`src/rtl/kgp_risc_pkg.sv`:
```
// Shared definitions for the kgp_risc sequencing stage: opcodes, FSM encoding,
// flag bundle and default widths.
package kgp_risc_pkg;

  localparam int PC_W_DEF  = 12;
  localparam int LBL_W_DEF = 26;

  typedef enum logic [1:0] {
    ST_FETCH  = 2'd0,
    ST_DECODE = 2'd1,
    ST_EXEC   = 2'd2
  } state_t;

  typedef struct packed {
    logic zf;
    logic cf;
    logic sf;
    logic vf;
  } flags_t;

  localparam logic [5:0] OP_B    = 6'h20;
  localparam logic [5:0] OP_BZ   = 6'h21;
  localparam logic [5:0] OP_BNZ  = 6'h22;
  localparam logic [5:0] OP_BCY  = 6'h23;
  localparam logic [5:0] OP_BNCY = 6'h24;
  localparam logic [5:0] OP_BS   = 6'h25;
  localparam logic [5:0] OP_BNS  = 6'h26;
  localparam logic [5:0] OP_BV   = 6'h27;
  localparam logic [5:0] OP_BNV  = 6'h28;
  localparam logic [5:0] OP_CALL = 6'h29;

endpackage

```
`src/rtl/branch_cond.sv`:
```
// Combinational branch condition: opcode and flags in, taken / is_call out.
module branch_cond
  import kgp_risc_pkg::*;
(
  input  logic [5:0] opcode,
  input  flags_t     flags,
  output logic       taken,
  output logic       is_call
);

  // opcode/flag decode
  always_comb begin
    taken   = 1'b0;
    is_call = 1'b0;
    case (opcode)
      OP_B:    taken = 1'b1;
      OP_BZ:   taken = flags.zf;
      OP_BNZ:  taken = ~flags.zf;
      OP_BCY:  taken = flags.cf;
      OP_BNCY: taken = ~flags.cf;
      OP_BS:   taken = flags.sf;
      OP_BNS:  taken = ~flags.sf;
      OP_BV:   taken = flags.vf;
      OP_BNV:  taken = ~flags.vf;
      OP_CALL: begin
        taken   = 1'b1;
        is_call = 1'b1;
      end
      default: begin
        taken   = 1'b0;
        is_call = 1'b0;
      end
    endcase
  end

endmodule

```
`src/rtl/branch_resolver.sv`:
```
// FETCH/DECODE/EXEC sequencer that resolves branches against the flag register
// and drives registered isBranch/label/pc_step/ra/ra_we for the EXEC cycle.
module branch_resolver
  import kgp_risc_pkg::*;
#(
  parameter int PC_W  = PC_W_DEF,
  parameter int LBL_W = LBL_W_DEF
) (
  input  logic             clk,
  input  logic             rst,
  input  logic [PC_W-1:0]  pc,
  input  logic [31:0]      instr,
  input  logic             flags_we,
  input  logic             zf_in,
  input  logic             cf_in,
  input  logic             sf_in,
  input  logic             vf_in,
  output logic             isBranch,
  output logic [LBL_W-1:0] label,
  output logic             pc_step,
  output logic [PC_W-1:0]  ra,
  output logic             ra_we
);

  state_t            state_r, state_s;
  logic [31:0]       ir_r, ir_s;
  logic [PC_W-1:0]   pc_q_r, pc_q_s;
  flags_t            flags_r, flags_s;

  logic              taken_s, is_call_s;
  logic              is_branch_s, pc_step_s, ra_we_s;
  logic [LBL_W-1:0]  label_s;
  logic [PC_W-1:0]   ra_s;

  // state register
  always_ff @(posedge clk) begin
    if (rst) begin
      state_r <= ST_FETCH;
    end else begin
      state_r <= state_s;
    end
  end

  // next-state: unconditional three-phase rotation
  always_comb begin
    state_s = ST_FETCH;
    case (state_r)
      ST_FETCH:  state_s = ST_DECODE;
      ST_DECODE: state_s = ST_EXEC;
      ST_EXEC:   state_s = ST_FETCH;
      default:   state_s = ST_FETCH;
    endcase
  end

  // Values ir/pc_q/flags will hold during the coming cycle; outputs are
  // registered, so the EXEC decision is formed from these at the DECODE edge.
  always_comb begin
    ir_s   = ir_r;
    pc_q_s = pc_q_r;
    if (state_r == ST_DECODE) begin
      ir_s   = instr;
      pc_q_s = pc;
    end else begin
      ir_s   = ir_r;
      pc_q_s = pc_q_r;
    end
    if (flags_we) begin
      flags_s = '{zf: zf_in, cf: cf_in, sf: sf_in, vf: vf_in};
    end else begin
      flags_s = flags_r;
    end
  end

  // IR, captured PC and architectural flags
  always_ff @(posedge clk) begin
    if (rst) begin
      ir_r    <= 32'd0;
      pc_q_r  <= {PC_W{1'b0}};
      flags_r <= '{zf: 1'b0, cf: 1'b0, sf: 1'b0, vf: 1'b0};
    end else begin
      ir_r    <= ir_s;
      pc_q_r  <= pc_q_s;
      flags_r <= flags_s;
    end
  end

  branch_cond u_branch_cond (
    .opcode  (ir_s[31:26]),
    .flags   (flags_s),
    .taken   (taken_s),
    .is_call (is_call_s)
  );

  // output decode: non-idle only for the cycle that will be EXEC
  always_comb begin
    is_branch_s = 1'b0;
    label_s     = {LBL_W{1'b0}};
    pc_step_s   = 1'b0;
    ra_we_s     = 1'b0;
    ra_s        = ra;
    if (state_r == ST_DECODE) begin
      pc_step_s   = 1'b1;
      is_branch_s = taken_s;
      label_s     = taken_s ? ir_s[LBL_W-1:0] : {LBL_W{1'b0}};
      ra_we_s     = is_call_s;
      ra_s        = is_call_s ? (pc_q_s + {{(PC_W-1){1'b0}}, 1'b1}) : ra;
    end else begin
      pc_step_s   = 1'b0;
      is_branch_s = 1'b0;
    end
  end

  // registered outputs
  always_ff @(posedge clk) begin
    if (rst) begin
      isBranch <= 1'b0;
      label    <= {LBL_W{1'b0}};
      pc_step  <= 1'b0;
      ra       <= {PC_W{1'b0}};
      ra_we    <= 1'b0;
    end else begin
      isBranch <= is_branch_s;
      label    <= label_s;
      pc_step  <= pc_step_s;
      ra       <= ra_s;
      ra_we    <= ra_we_s;
    end
  end

endmodule
```
`config.mk`:
```
export PLATFORM = asap7
export DESIGN_NAME = branch_resolver
export DESIGN_NICKNAME = d
export VERILOG_FILES = /design/src/rtl/kgp_risc_pkg.sv /design/src/rtl/branch_cond.sv /design/src/rtl/branch_resolver.sv
export SDC_FILE = /design/constraint.sdc
export NUM_CORES = 1
export LEC_CHECK = 0
export BUFFER_PORTS_ARGS = -buffer_cell BUFx4_ASAP7_75t_R
export CAP_MARGIN = 40
export CORE_MARGIN = 1.2
export CORE_UTILIZATION = 45
export CORNER = TC
export CTS_BUF_LIST = BUFx4_ASAP7_75t_R BUFx8_ASAP7_75t_R
export CTS_CLUSTER_DIAMETER = 30
export DETAILED_ROUTE_END_ITERATION = 10
export HOLD_SLACK_MARGIN = 3.0
export MAX_ROUTING_LAYER = M5
export PLACE_DENSITY = 0.75
export SYNTH_ARGS = -nofsm -noshare
export SYNTH_HDL_FRONTEND = slang
export SYNTH_SLANG_ARGS = --single-unit
```
`constraint.sdc`:
```
# times in ps, capacitances in fF
create_clock -name clk -period 305 [get_ports clk]
set_input_delay 15.25 -clock clk [delete_from_list [all_inputs] [get_ports clk]]
set_output_delay 15.25 -clock clk [all_outputs]
set_load 1 [all_outputs]
```
==> results of run 1 <==
cell families after synthesis:
kind of cell / after synthesis
and+or+nand+nor: 175
DFF: 87
buffers and inverters: 87
AOI/OAI and AO/OA: 81
xor gates and xnor gates: 4
cell usage after synthesis, types with 3 or more instances:
cell type | number | area (µm²)
AND2x2 | 37 | 3.237
AND3x1 | 46 | 4.024
AND4x1 | 7 | 0.7144
AO21x1 | 44 | 3.849
AO32x1 | 3 | 0.3499
AOI21x1 | 4 | 0.4666
BUFx2 | 18 | 1.312
BUFx3 | 5 | 0.4374
DFFHQNx1 | 87 | 25.37
INVx1 | 59 | 2.581
NAND2x1 | 11 | 0.9623
NOR2x1 | 44 | 3.849
OA211x2 | 8 | 0.9331
OA21x2 | 7 | 0.7144
OAI21x1 | 8 | 0.9331
OR3x1 | 11 | 0.9623
OR4x1 | 6 | 0.6124
XNOR2x2 | 3 | 0.4811
worst reg2reg max path: cells and delay by family (launching register included):
kind	cells	stage delay, ps
buffers and inverters	1	30
AND/OR/NAND/NOR	2	90
AO/OA/AOI/OAI	3	115
flip-flops	1	68
placed cells by master, fill, tap and decap left out, types with 6 or more instances in the layout:
cell type,n
OAI21x1,8
AND4x1,7
OA211x2,8
BUFx2,38
BUFx6f,7
OA21x2,7
BUFx4,101
NOR2x1,44
OR4x1,6
NAND2x1,11
INVx1,59
DFFHQNx1,87
OR3x1,10
BUFx3,15
AND3x1,46
AND2x2,37
AO21x1,44
flip-flops by register name (all words and copies together) (netlist names):
signal and flops:
ir_r 28, label 26, pc_q_r 12, ra 12
flags_r 4, state_r 2, isBranch 1, pc_step 1
ra_we 1
stage by stage:
| step | hold slack [ps] | setup WS, ps | total power [mW] | utilization |
|---|---|---|---|---|
| final | 6.704 | 0.2609 | 0.7043 | 0.6020 |
| after global routing | 3.909 | -4.716 | 0.7239 | 0.6020 |
| after CTS | 3.364 | 1.651 | 0.7056 | 0.5996 |
| after detailed placement | 58.47 | 7.214 | 0.5175 | 0.5623 |
| after global placement | 58.17 | 12.73 | 0.5163 | 0.5623 |
| after floorplan | 32.57 | 10.45 | 0.4828 | - |
layer usage:
metal | vias up | wire length [µm] | track usage
M7 | - | 0 | -
M4 | 55 | 82 | 0.02340
M5 | 0 | 47 | 0.02656
M3 | 220 | 515 | 0.1462
M6 | 0 | 0 | -
M2 | 2114 | 431 | 0.1625
M1 | 1695 | - | -
power groups by stage:
stage	combinational [mW]	sequential (mW)	clock, mW
3_5_place_dp	0.139	0.379	0
6_report	0.149	0.364	0.191
4_1_cts	0.147	0.364	0.194
3_3_place_gp	0.138	0.379	0
2_1_floorplan	0.105	0.378	0
5_1_grt	0.155	0.365	0.203
path summary, 6_finish.rpt:
| path | from | to |
|---|---|---|
| hold / removal | pc[0] | pc_q_r[0] |
| hold reg to reg | ra[1] | ra[1] |
| setup reg to reg | state_r[0] | ra[9] |
| setup / recovery | state_r[0] | ra[9] |
cell type report:
type | instances | area (µm²)
sequential | 87 | 25.37
inverter | 61 | 2.712
clock buffer | 10 | 1.021
tap | 80 | 2.333
timing repair buffer | 151 | 14.39
multi-input combinational | 260 | 25.40
fill | 616 | 47.59
clock inverter | 6 | 0.7436
timing repair:
item / CTS / global route
endpoints found under the setup margin: 0 / 16
resized for setup: 0 / 2
setup buffers: 0 / 2
hold endpoints to repair: 59 / 1
hold buffers: 37 / 1
==> results.py, run 1 <==
metrics = {
    "timing": {
        "post-route-min-period_ps": 304.7,
        "finalSetupViolations": 0,
        "fmax_mhz": 3282,
        "finalSetupTns_ps": 0,
        "finalMaxSlewViolations": 0,
        "min_period_over_period": 0.9991,
        "worst_slew_pin_slew_ps": 106.0,
        "slew_headroom": 0.6688,
        "hold_viol": 0,
        "rsz0062_at_grt": "yes",
        "skew_ps": 4.097,
    },
    "synthesis": {
        "syn_avg_cell_area_um2": 0.1281,
        "synth-compound-area-share": 0.1526,
        "async_flop_share": 0,
        "synth_ff_type": "DFFHQNx1",
        "synthAdderAreaFrac": 0,
        "netlist_area_um2": 55.61,
        "ys_seq_area_frac": 0.4562,
        "synth_comb_area_leader": "simple AND/OR/NAND/NOR gates",
        "synth-simple-area-share": 0.2923,
        "syn_nets": 485,
        "synth_seq_cells": 87,
        "synthCells": 434,
        "synth.distinct_cells": 38,
        "yosys_warnings": 1,
        "synthXorXnorAreaFrac": 0.01154,
    },
    "power": {
        "seqPwrFrac": 0.517,
        "ir_worst_vdd_v": 0.005212,
        "p_leak_nw": 69.81,
        "power.switching_mw": 0.2013,
        "p_per_area_nw_per_um2": 9787,
        "clockPowerShare": 0.271,
        "p_comb_frac": 0.211,
        "p_int_mw": 0.5030,
        "switching_share": 0.2858,
    },
    "critical_path": {
        "critical_path.endpoint_type": "flip-flop",
        "worst_path_max_delay_cell": "DFFHQNx1",
        "cp.required_ps": 367,
        "path_cells": "BUFx6f -> OR4x1 -> AO221x2 -> OR3x2 -> OA211x2 -> AO221x2",
        "crit_path_frequent_cell": "AO221x2",
        "cp_num_buf_inv": 1,
        "start_kind": "flip-flop",
        "crit_family": "compound AO/OA/AOI/OAI gates",
        "path_depth": 6,
        "path_class": "flip-flop to flip-flop",
        "arrival_ps": 366,
        "crit_path_max_incr_delay_ps": 68,
        "path_max_fanout": 9,
        "rrSetupSlack_ps": 0.3,
        "worstRegToRegCells": 6,
    },
    "layout": {
        "area_growth_pct": 29.42,
        "n_antenna_cell": 0,
        "drive_above_1_share": 0.4122,
        "finalInstanceArea_um2": 71.97,
        "final_cells": 655,
        "nets": 621,
    },
    "die": {
        "initial_core_util": 0.4651,
        "io_pins": 92,
        "die_h_um": 13.52,
        "die_w_um": 13.52,
        "rows": 40,
        "die_area_um2": 182.7,
        "core_area_um2": 119.6,
    },
    "clocking": {
        "clock_sinks": 87,
        "cts_root_buffer": "BUFx4",
        "cts_tree": "built",
        "clk_latency_ps": 64,
        "clockBufferDepth": 2,
        "clk_pin_slew_ps": 27,
        "cts_made_buffers": 9,
        "cts_max_level": 3,
    },
    "global_routing": {
        "gr-total-overflow": 0,
        "grt_pass1_vias": 3966,
        "grt_pass1_wl_um": 1768,
        "grt_use_total": 0.09562,
        "grt_max_degree": 51,
    },
    "place": {
        "dpl_cell_area_um2": 67.23,
        "io_buffers": 91,
        "gp_congestion": 0.5877,
        "dpl.cell_count": 599,
        "hpwl_um": 780.3,
    },
    "route": {
        "dr.pass1.iters": 4,
        "routed_wl_um": 1077,
        "drt_iter0_markers": 171,
        "viasPerCell": 6.235,
        "via_count": 4084,
        "drtAntennaViolNets": 0,
        "post_drt_wl_per_cell_um": 1.644,
        "drc_errors": 0,
    },
    "status": {
        "status": "complete, no violations",
    },
    "flow_run": {
        "drv_cap": 0,
    },
    "hold_path": {
        "hold_depth": 3,
        "min_path_type": "input pin to flip-flop",
    },
}
Note: power is estimated with default switching activity, not from simulation.
==> run 2: changes to the inputs <==
--- a/config.mk
+++ b/config.mk
@@ -5,6 +5,7 @@
 export SDC_FILE = /design/constraint.sdc
 export NUM_CORES = 1
 export LEC_CHECK = 0
+export ABC_AREA = 1
 export BUFFER_PORTS_ARGS = -buffer_cell BUFx4_ASAP7_75t_R
 export CAP_MARGIN = 40
 export CORE_MARGIN = 1.2
@@ -15,7 +16,7 @@
 export DETAILED_ROUTE_END_ITERATION = 10
 export HOLD_SLACK_MARGIN = 3.0
 export MAX_ROUTING_LAYER = M5
-export PLACE_DENSITY = 0.75
+export PLACE_DENSITY = 0.74
 export SYNTH_ARGS = -nofsm -noshare
 export SYNTH_HDL_FRONTEND = slang
 export SYNTH_SLANG_ARGS = --single-unit
==> run 2 against run 1 <==
Compared with the run above:
- core utilization rose by 3.1 points
- register-to-register slack got worse by 3 ps
- count of clock-buffer cells in the layout rose by 1
- die area rose by 7.2%
- power rose by 12%
- flip-flop and latch count rose by 4
- sequential power rose by 5%
- critical endpoint unchanged
- fmax fell by 0.82%
- combinational power rose by 34%
- design area rose by 15%
- non-clock buffer count rose by 41
- the run now ends with negative setup slack unresolved
- final cell count rose by 6.0%
==> results.py, run 2 <==
metrics = {
    "synthesis": {
        "synth_seq_cells": 91,
        "syn_avg_cell_area_um2": 0.1423,
        "yosys_warnings": 1,
        "synth_largest_area_cell": "DFFHQNx1",
        "synth_commonest_cells": "91 x DFFHQNx1, 82 x NOR2x1, 61 x INVx1",
        "synth.area.top_cells": "DFFHQNx1 44%, NOR2x1 12%, NOR3x2 9.2%",
        "yosysMostFrequentCell": "DFFHQNx1",
        "async_flop_share": 0,
        "syn_nets": 476,
        "netlist_area_um2": 60.46,
        "synth_top_area_share": 0.4389,
        "synthCells": 425,
        "synth.distinct_cells": 27,
        "synth_ff_type": "DFFHQNx1",
        "ys_seq_area_frac": 0.4389,
    },
    "die": {
        "io_pins": 92,
        "die_h_um": 13.99,
        "die_w_um": 13.99,
        "rows": 42,
        "core_area_um2": 130.4,
        "die_area_um2": 195.7,
        "initial_core_util": 0.4636,
    },
    "route": {
        "viasPerCell": 5.586,
        "m4WireLength_um": 72,
        "via_count": 3877,
        "drc_errors": 0,
        "drt_iter0_markers": 37,
        "post_drt_wl_per_cell_um": 1.604,
        "routed_wl_um": 1113,
        "drtAntennaViolNets": 0,
        "drt-m2-wl_um": 452,
        "dr.pass1.iters": 2,
        "wl_m3_um": 546,
    },
    "layout": {
        "final_cell_mix": "101 x BUFx4, 91 x DFFHQNx1, 81 x NOR2x1",
        "nets": 656,
        "largest_reg_flops": 32,
        "regMostFlops": "ir_r",
        "n_antenna_cell": 0,
        "fillerInstances": 614,
        "final_common_cell": "BUFx4",
        "area_growth_pct": 36.63,
        "drive_above_1_share": 0.4410,
        "reg_top3": "ir_r x32, label x26",
        "finalInstanceArea_um2": 82.61,
    },
    "critical_path": {
        "path_class": "flip-flop to flip-flop",
        "worst_path_max_delay_cell": "DFFHQNx1",
        "path_cells": "BUFx3 -> BUFx6f -> NAND3x2 -> BUFx3 -> AOI22x1 -> NAND2x1 -> NOR3x1 -> NAND3x1 -> XNOR2x2 -> AOI21x1",
        "critical_path.endpoint_type": "flip-flop",
        "cp.required_ps": 357,
        "crit_path_max_incr_delay_ps": 61,
        "worstRegToRegCells": 10,
        "path_depth": 10,
        "start_kind": "flip-flop",
        "cp_num_buf_inv": 3,
        "rrSetupSlack_ps": -2,
        "path_max_fanout": 5,
        "arrival_ps": 359,
        "crit_path_frequent_cell": "BUFx3",
        "crit_family": "simple AND/OR/NAND/NOR gates",
    },
    "place": {
        "dpl_cell_area_um2": 75.04,
        "io_buffers": 91,
        "gp_congestion": 0.5799,
        "dpl_worst_slack_ps": -8.407,
        "hpwl_um": 813,
    },
    "clocking": {
        "cts_root_buffer": "BUFx4",
        "clockBufferDepth": 2,
        "clk_latency_ps": 64,
        "clock_sinks": 91,
        "cts_max_level": 3,
        "clk_pin_slew_ps": 26,
        "cts_tree": "built",
        "cts_made_buffers": 9,
    },
    "global_routing": {
        "grt_max_degree": 33,
        "gr-total-overflow": 0,
        "grt.busiest_layer": "M2",
        "grt_use_m4": 0.01810,
        "m2_usage": 0.1580,
        "grt_pass1_wl_um": 1813,
        "grt_use_total": 0.09293,
        "m3_usage": 0.1450,
        "grt_pass1_vias": 3976,
    },
    "timing": {
        "skew_ps": 3.720,
        "slew_headroom": 0.7261,
        "hold_viol": 0,
        "min_period_over_period": 1.007,
        "finalSetupViolations": 1,
        "worst_slack_ps": -2.249,
        "rsz0062_at_grt": "yes",
        "fmax_mhz": 3255,
        "post-route-min-period_ps": 307.2,
        "finalMaxSlewViolations": 0,
        "worst_slew_pin_slew_ps": 87.64,
    },
    "hold_path": {
        "hold_depth": 4,
        "min_path_type": "input pin to flip-flop",
    },
    "power": {
        "p_leak_nw": 81.74,
        "ir_worst_vdd_v": 0.003434,
        "p_per_area_nw_per_um2": 9518,
    },
    "status": {
        "violations": "negative setup slack",
        "status": "finished, violations left",
    },
    "flow_run": {
        "drv_cap": 0,
    },
}
## run 2: logic make-up after synthesis
kind of cell / Yosys count / synth area share
AO/OA/AOI/OAI: 89 / 0.1437
XOR/XNOR: 7 / 0.01857
AND/OR/NAND/NOR: 152 / 0.3101
buffers and inverters: 86 / 0.08874
flip-flops: 91 / 0.4389
## run 2: what timing repair did
action,4_1_cts,5_1_grt
gates resized for setup,12,11
gates cloned,2,2
endpoints found under the hold margin,34,2
hold buffers,33,2
setup endpoints to repair,37,38
setup buffers,9,8
pin swaps,9,21
## run 2: layer usage
layer,share of wire,vias to the layer above
M7,0,-
M6,0,0
M2,0.41,1986
M1,-,1664
M4,0.065,45
M5,0.038,0
M3,0.49,182
## run 2: layout make-up
| cell class | count | area [µm²] | area share |
|---|---|---|---|
| Clock buffer | 11 | 1.268 | 0.01535 |
| Sequential cell | 91 | 26.54 | 0.3212 |
| Timing Repair Buffer | 192 | 19.87 | 0.2406 |
| Clock inverter | 5 | 0.4374 | 0.005295 |
| Multi-Input combinational cell | 248 | 29.10 | 0.3523 |
| Tap cell | 84 | 2.449 | 0.02965 |
| Inverter | 63 | 2.945 | 0.03565 |
## run 2: final timing paths
path              startpoint        to
setup / recovery  state_r[1]     ra[9]
hold / removal     instr[28]  ir_r[28]
setup reg to reg  state_r[1]     ra[9]
hold reg to reg        ra[9]     ra[9]
## run 2: metrics by stage
step                setup TNS (ps)  power [mW]  hold WS, ps  instances    util
CTS                              0      0.7869        3.091        682  0.6220
global placement            -67.10      0.5727        40.75        622  0.5720
finish                      -2.249      0.7862        5.335        694  0.6334
global route                -299.6      0.8090        3.031        694  0.6334
detailed placement          -169.7      0.5763        40.80        623  0.5753
floorplan                   -318.7      0.5269        14.68        425       -
## run 2: worst min-delay path, stage by stage
cell	delay, ps
BUFx4	22
INVx1	11
OAI21x1	16
AND2x2	21
## run 2: power by group
group	switching, mW	leakage, nW	total [mW]	internal, mW
sequential	0.00534	20.2	0.383	0.377
clock	0.122	2.06	0.205	0.0831
combinational	0.105	59.5	0.199	0.0939
total	0.232	81.7	0.786	0.554
==> run 3: changes to the inputs <==
--- a/config.mk
+++ b/config.mk
@@ -8,7 +8,7 @@
 export ABC_AREA = 1
 export BUFFER_PORTS_ARGS = -buffer_cell BUFx4_ASAP7_75t_R
 export CAP_MARGIN = 40
-export CORE_MARGIN = 1.2
+export CORE_MARGIN = 2
 export CORE_UTILIZATION = 45
 export CORNER = TC
 export CTS_BUF_LIST = BUFx4_ASAP7_75t_R BUFx8_ASAP7_75t_R
==> constraint.sdc (replaced) <==
# times in ps, capacitances in fF
create_clock -name clk -period 325 [get_ports clk]
set_input_delay 16.25 -clock clk [delete_from_list [all_inputs] [get_ports clk]]
set_output_delay 16.25 -clock clk [all_outputs]
set_load 1 [all_outputs]
==> run 3 against run 2 <==
Compared with the run above:
- the run now ends clean
- via count shrank 2.7%
- largest power group unchanged
- count of clock-buffer cells in the layout up 3
- clock power shrank 7%
- worst hold slack improved by 0.91 ps
- largest cell class unchanged
- combinational power down 16%
- final cell count shrank 3.7%
- fmax decreased by 1.5%
- core utilization is 3.1 points lower
- worst setup slack gained 15 ps
- flip-flop and latch count unchanged
- sequential power shrank 6.0%
- routed wire length is 1.3% higher
==> results.py, run 3 (synthesized netlist as in run 2, its figures left out) <==
metrics = {
    "layout": {
        "fin_util": 0.6023,
        "reg_top3": "ir_r x32, label x26",
        "regArea_um2": 26.56,
        "largest_reg_flops": 32,
        "finalInstanceArea_um2": 78.56,
        "area_growth_pct": 29.93,
        "final_common_cell": "BUFx4",
        "drive_above_1_share": 0.4110,
        "multiInputGateArea_um2": 29.09,
        "fillerInstances": 640,
        "n_antenna_cell": 0,
        "regMostFlops": "ir_r",
        "final_cell_mix": "103 x BUFx4, 89 x DFFHQNx1, 82 x NOR2x1",
        "final_cells": 668,
        "nets": 630,
    },
    "timing": {
        "slew_headroom": 0.5651,
        "min_period_over_period": 0.9594,
        "worst_slew_pin_slew_ps": 139.2,
        "hold_viol": 0,
        "worst_slack_ps": 13.19,
        "finalMaxSlewViolations": 0,
        "fmax_mhz": 3207,
        "finalSetupViolations": 0,
        "hold_ws_ps": 6.247,
        "post-route-min-period_ps": 311.8,
        "finalSetupTns_ps": 0,
        "skew_ps": 3.487,
    },
    "route": {
        "drt_iter0_markers": 57,
        "via_count": 3771,
        "dr.pass1.iters": 3,
        "drtAntennaViolNets": 0,
        "post_drt_wl_per_cell_um": 1.687,
        "wl_m3_um": 488,
        "m4WireLength_um": 115,
        "routed_wl_um": 1127,
        "viasPerCell": 5.645,
        "drc_errors": 0,
        "drt-m2-wl_um": 459,
    },
    "critical_path": {
        "path_max_fanout": 6,
        "path_class": "flip-flop to flip-flop",
        "critical_path.endpoint_type": "flip-flop",
        "cp.required_ps": 377,
        "start_kind": "flip-flop",
        "arrival_ps": 363,
    },
    "global_routing": {
        "gr-total-overflow": 0,
        "grt_use_total": 0.07653,
        "grt_max_degree": 41,
        "grt_pass1_wl_um": 1846,
        "grt_pass1_vias": 3797,
    },
    "power": {
        "p_leak_nw": 72.28,
        "clockPowerShare": 0.265,
        "ir_worst_vdd_v": 0.003699,
        "p_comb_frac": 0.234,
        "switching_share": 0.2822,
        "p_per_area_nw_per_um2": 9158,
        "power_mw": 0.7194,
        "seqPwrFrac": 0.501,
        "power.switching_mw": 0.2030,
        "p_int_mw": 0.5163,
    },
    "hold_path": {
        "min_path_type": "input pin to flip-flop",
    },
    "die": {
        "die_area_um2": 243.1,
        "die_w_um": 15.59,
        "io_pins": 92,
        "rows": 42,
        "initial_core_util": 0.4636,
        "core_area_um2": 130.4,
        "die_h_um": 15.59,
    },
    "clocking": {
        "clk_latency_ps": 64,
        "cts_made_buffers": 9,
        "clockBufferDepth": 2,
        "cts_root_buffer": "BUFx4",
        "clk_pin_slew_ps": 25,
        "clock_sinks": 91,
        "cts_max_level": 3,
        "cts_tree": "built",
    },
    "status": {
        "status": "complete, no violations",
    },
    "place": {
        "dpl_worst_slack_ps": 5.648,
        "dpl_cell_area_um2": 73.44,
        "gp_congestion": 0.6067,
        "dpl.cell_count": 615,
        "hpwl_um": 875,
        "io_buffers": 91,
    },
    "flow_run": {
        "drv_cap": 0,
    },
}
run 3: cell types whose count changed in the layout (fill, tap and decap cells not counted), sizes merged:
cell  change
INV       -3
BUF      -23
run 3: final timing paths:
check | start | end | slack, ps | depth (start not counted)
worst max-delay path | state_r[1] | ra[10] | 13 | 10
worst min-delay path | instr[27] | ir_r[27] | 6 | 4
worst max register to register | state_r[1] | ra[10] | 13 | 10
worst min register to register | ra[4] | ra[4] | 67 | 2
run 3: power by group through the flow:
stage / sequential (mW) / clock (mW) / combinational, mW
finish: 0.360 / 0.191 / 0.168
global route: 0.361 / 0.205 / 0.176
CTS: 0.360 / 0.195 / 0.165
detailed placement: 0.374 / 0 / 0.157
global placement: 0.374 / 0 / 0.156
floorplan: 0.373 / 0 / 0.121
run 3: routing by layer:
metal,track usage,vias up,part of all wire
M4,0.02842,51,0.10
M2,0.1301,1950,0.41
M3,0.1036,158,0.43
M7,-,-,0
M5,0.02803,0,0.057
M1,-,1612,-
M6,-,0,0
run 3: critical path, cell delays in order, from the launching register on:
cell and delay, ps:
DFFHQNx2 80, BUFx4f 37, NAND3x2 22, NAND2x1 15, NAND2x1 22, NOR3x1 22
NAND3x1 32, NOR3x1 28, INVx2 15, NAND2x1 11, AOI21x1 12
run 3: timing repair:
item / in CTS / in global routing
hold buffers: 34 / 1
endpoints found under the setup margin: 0 / 7
hold endpoints to repair: 40 / 1
setup buffers: 0 / 2
resized for setup: 0 / 10
run 3: layout make-up:
| class | count | area share |
|---|---|---|
| tap | 84 | 0.03118 |
| clock buffer | 14 | 0.02004 |
| timing repair buffer | 166 | 0.2019 |
| inverter | 63 | 0.03693 |
| multi-input combinational | 248 | 0.3703 |
| clock inverter | 2 | 0.001485 |
| sequential | 91 | 0.3382 |
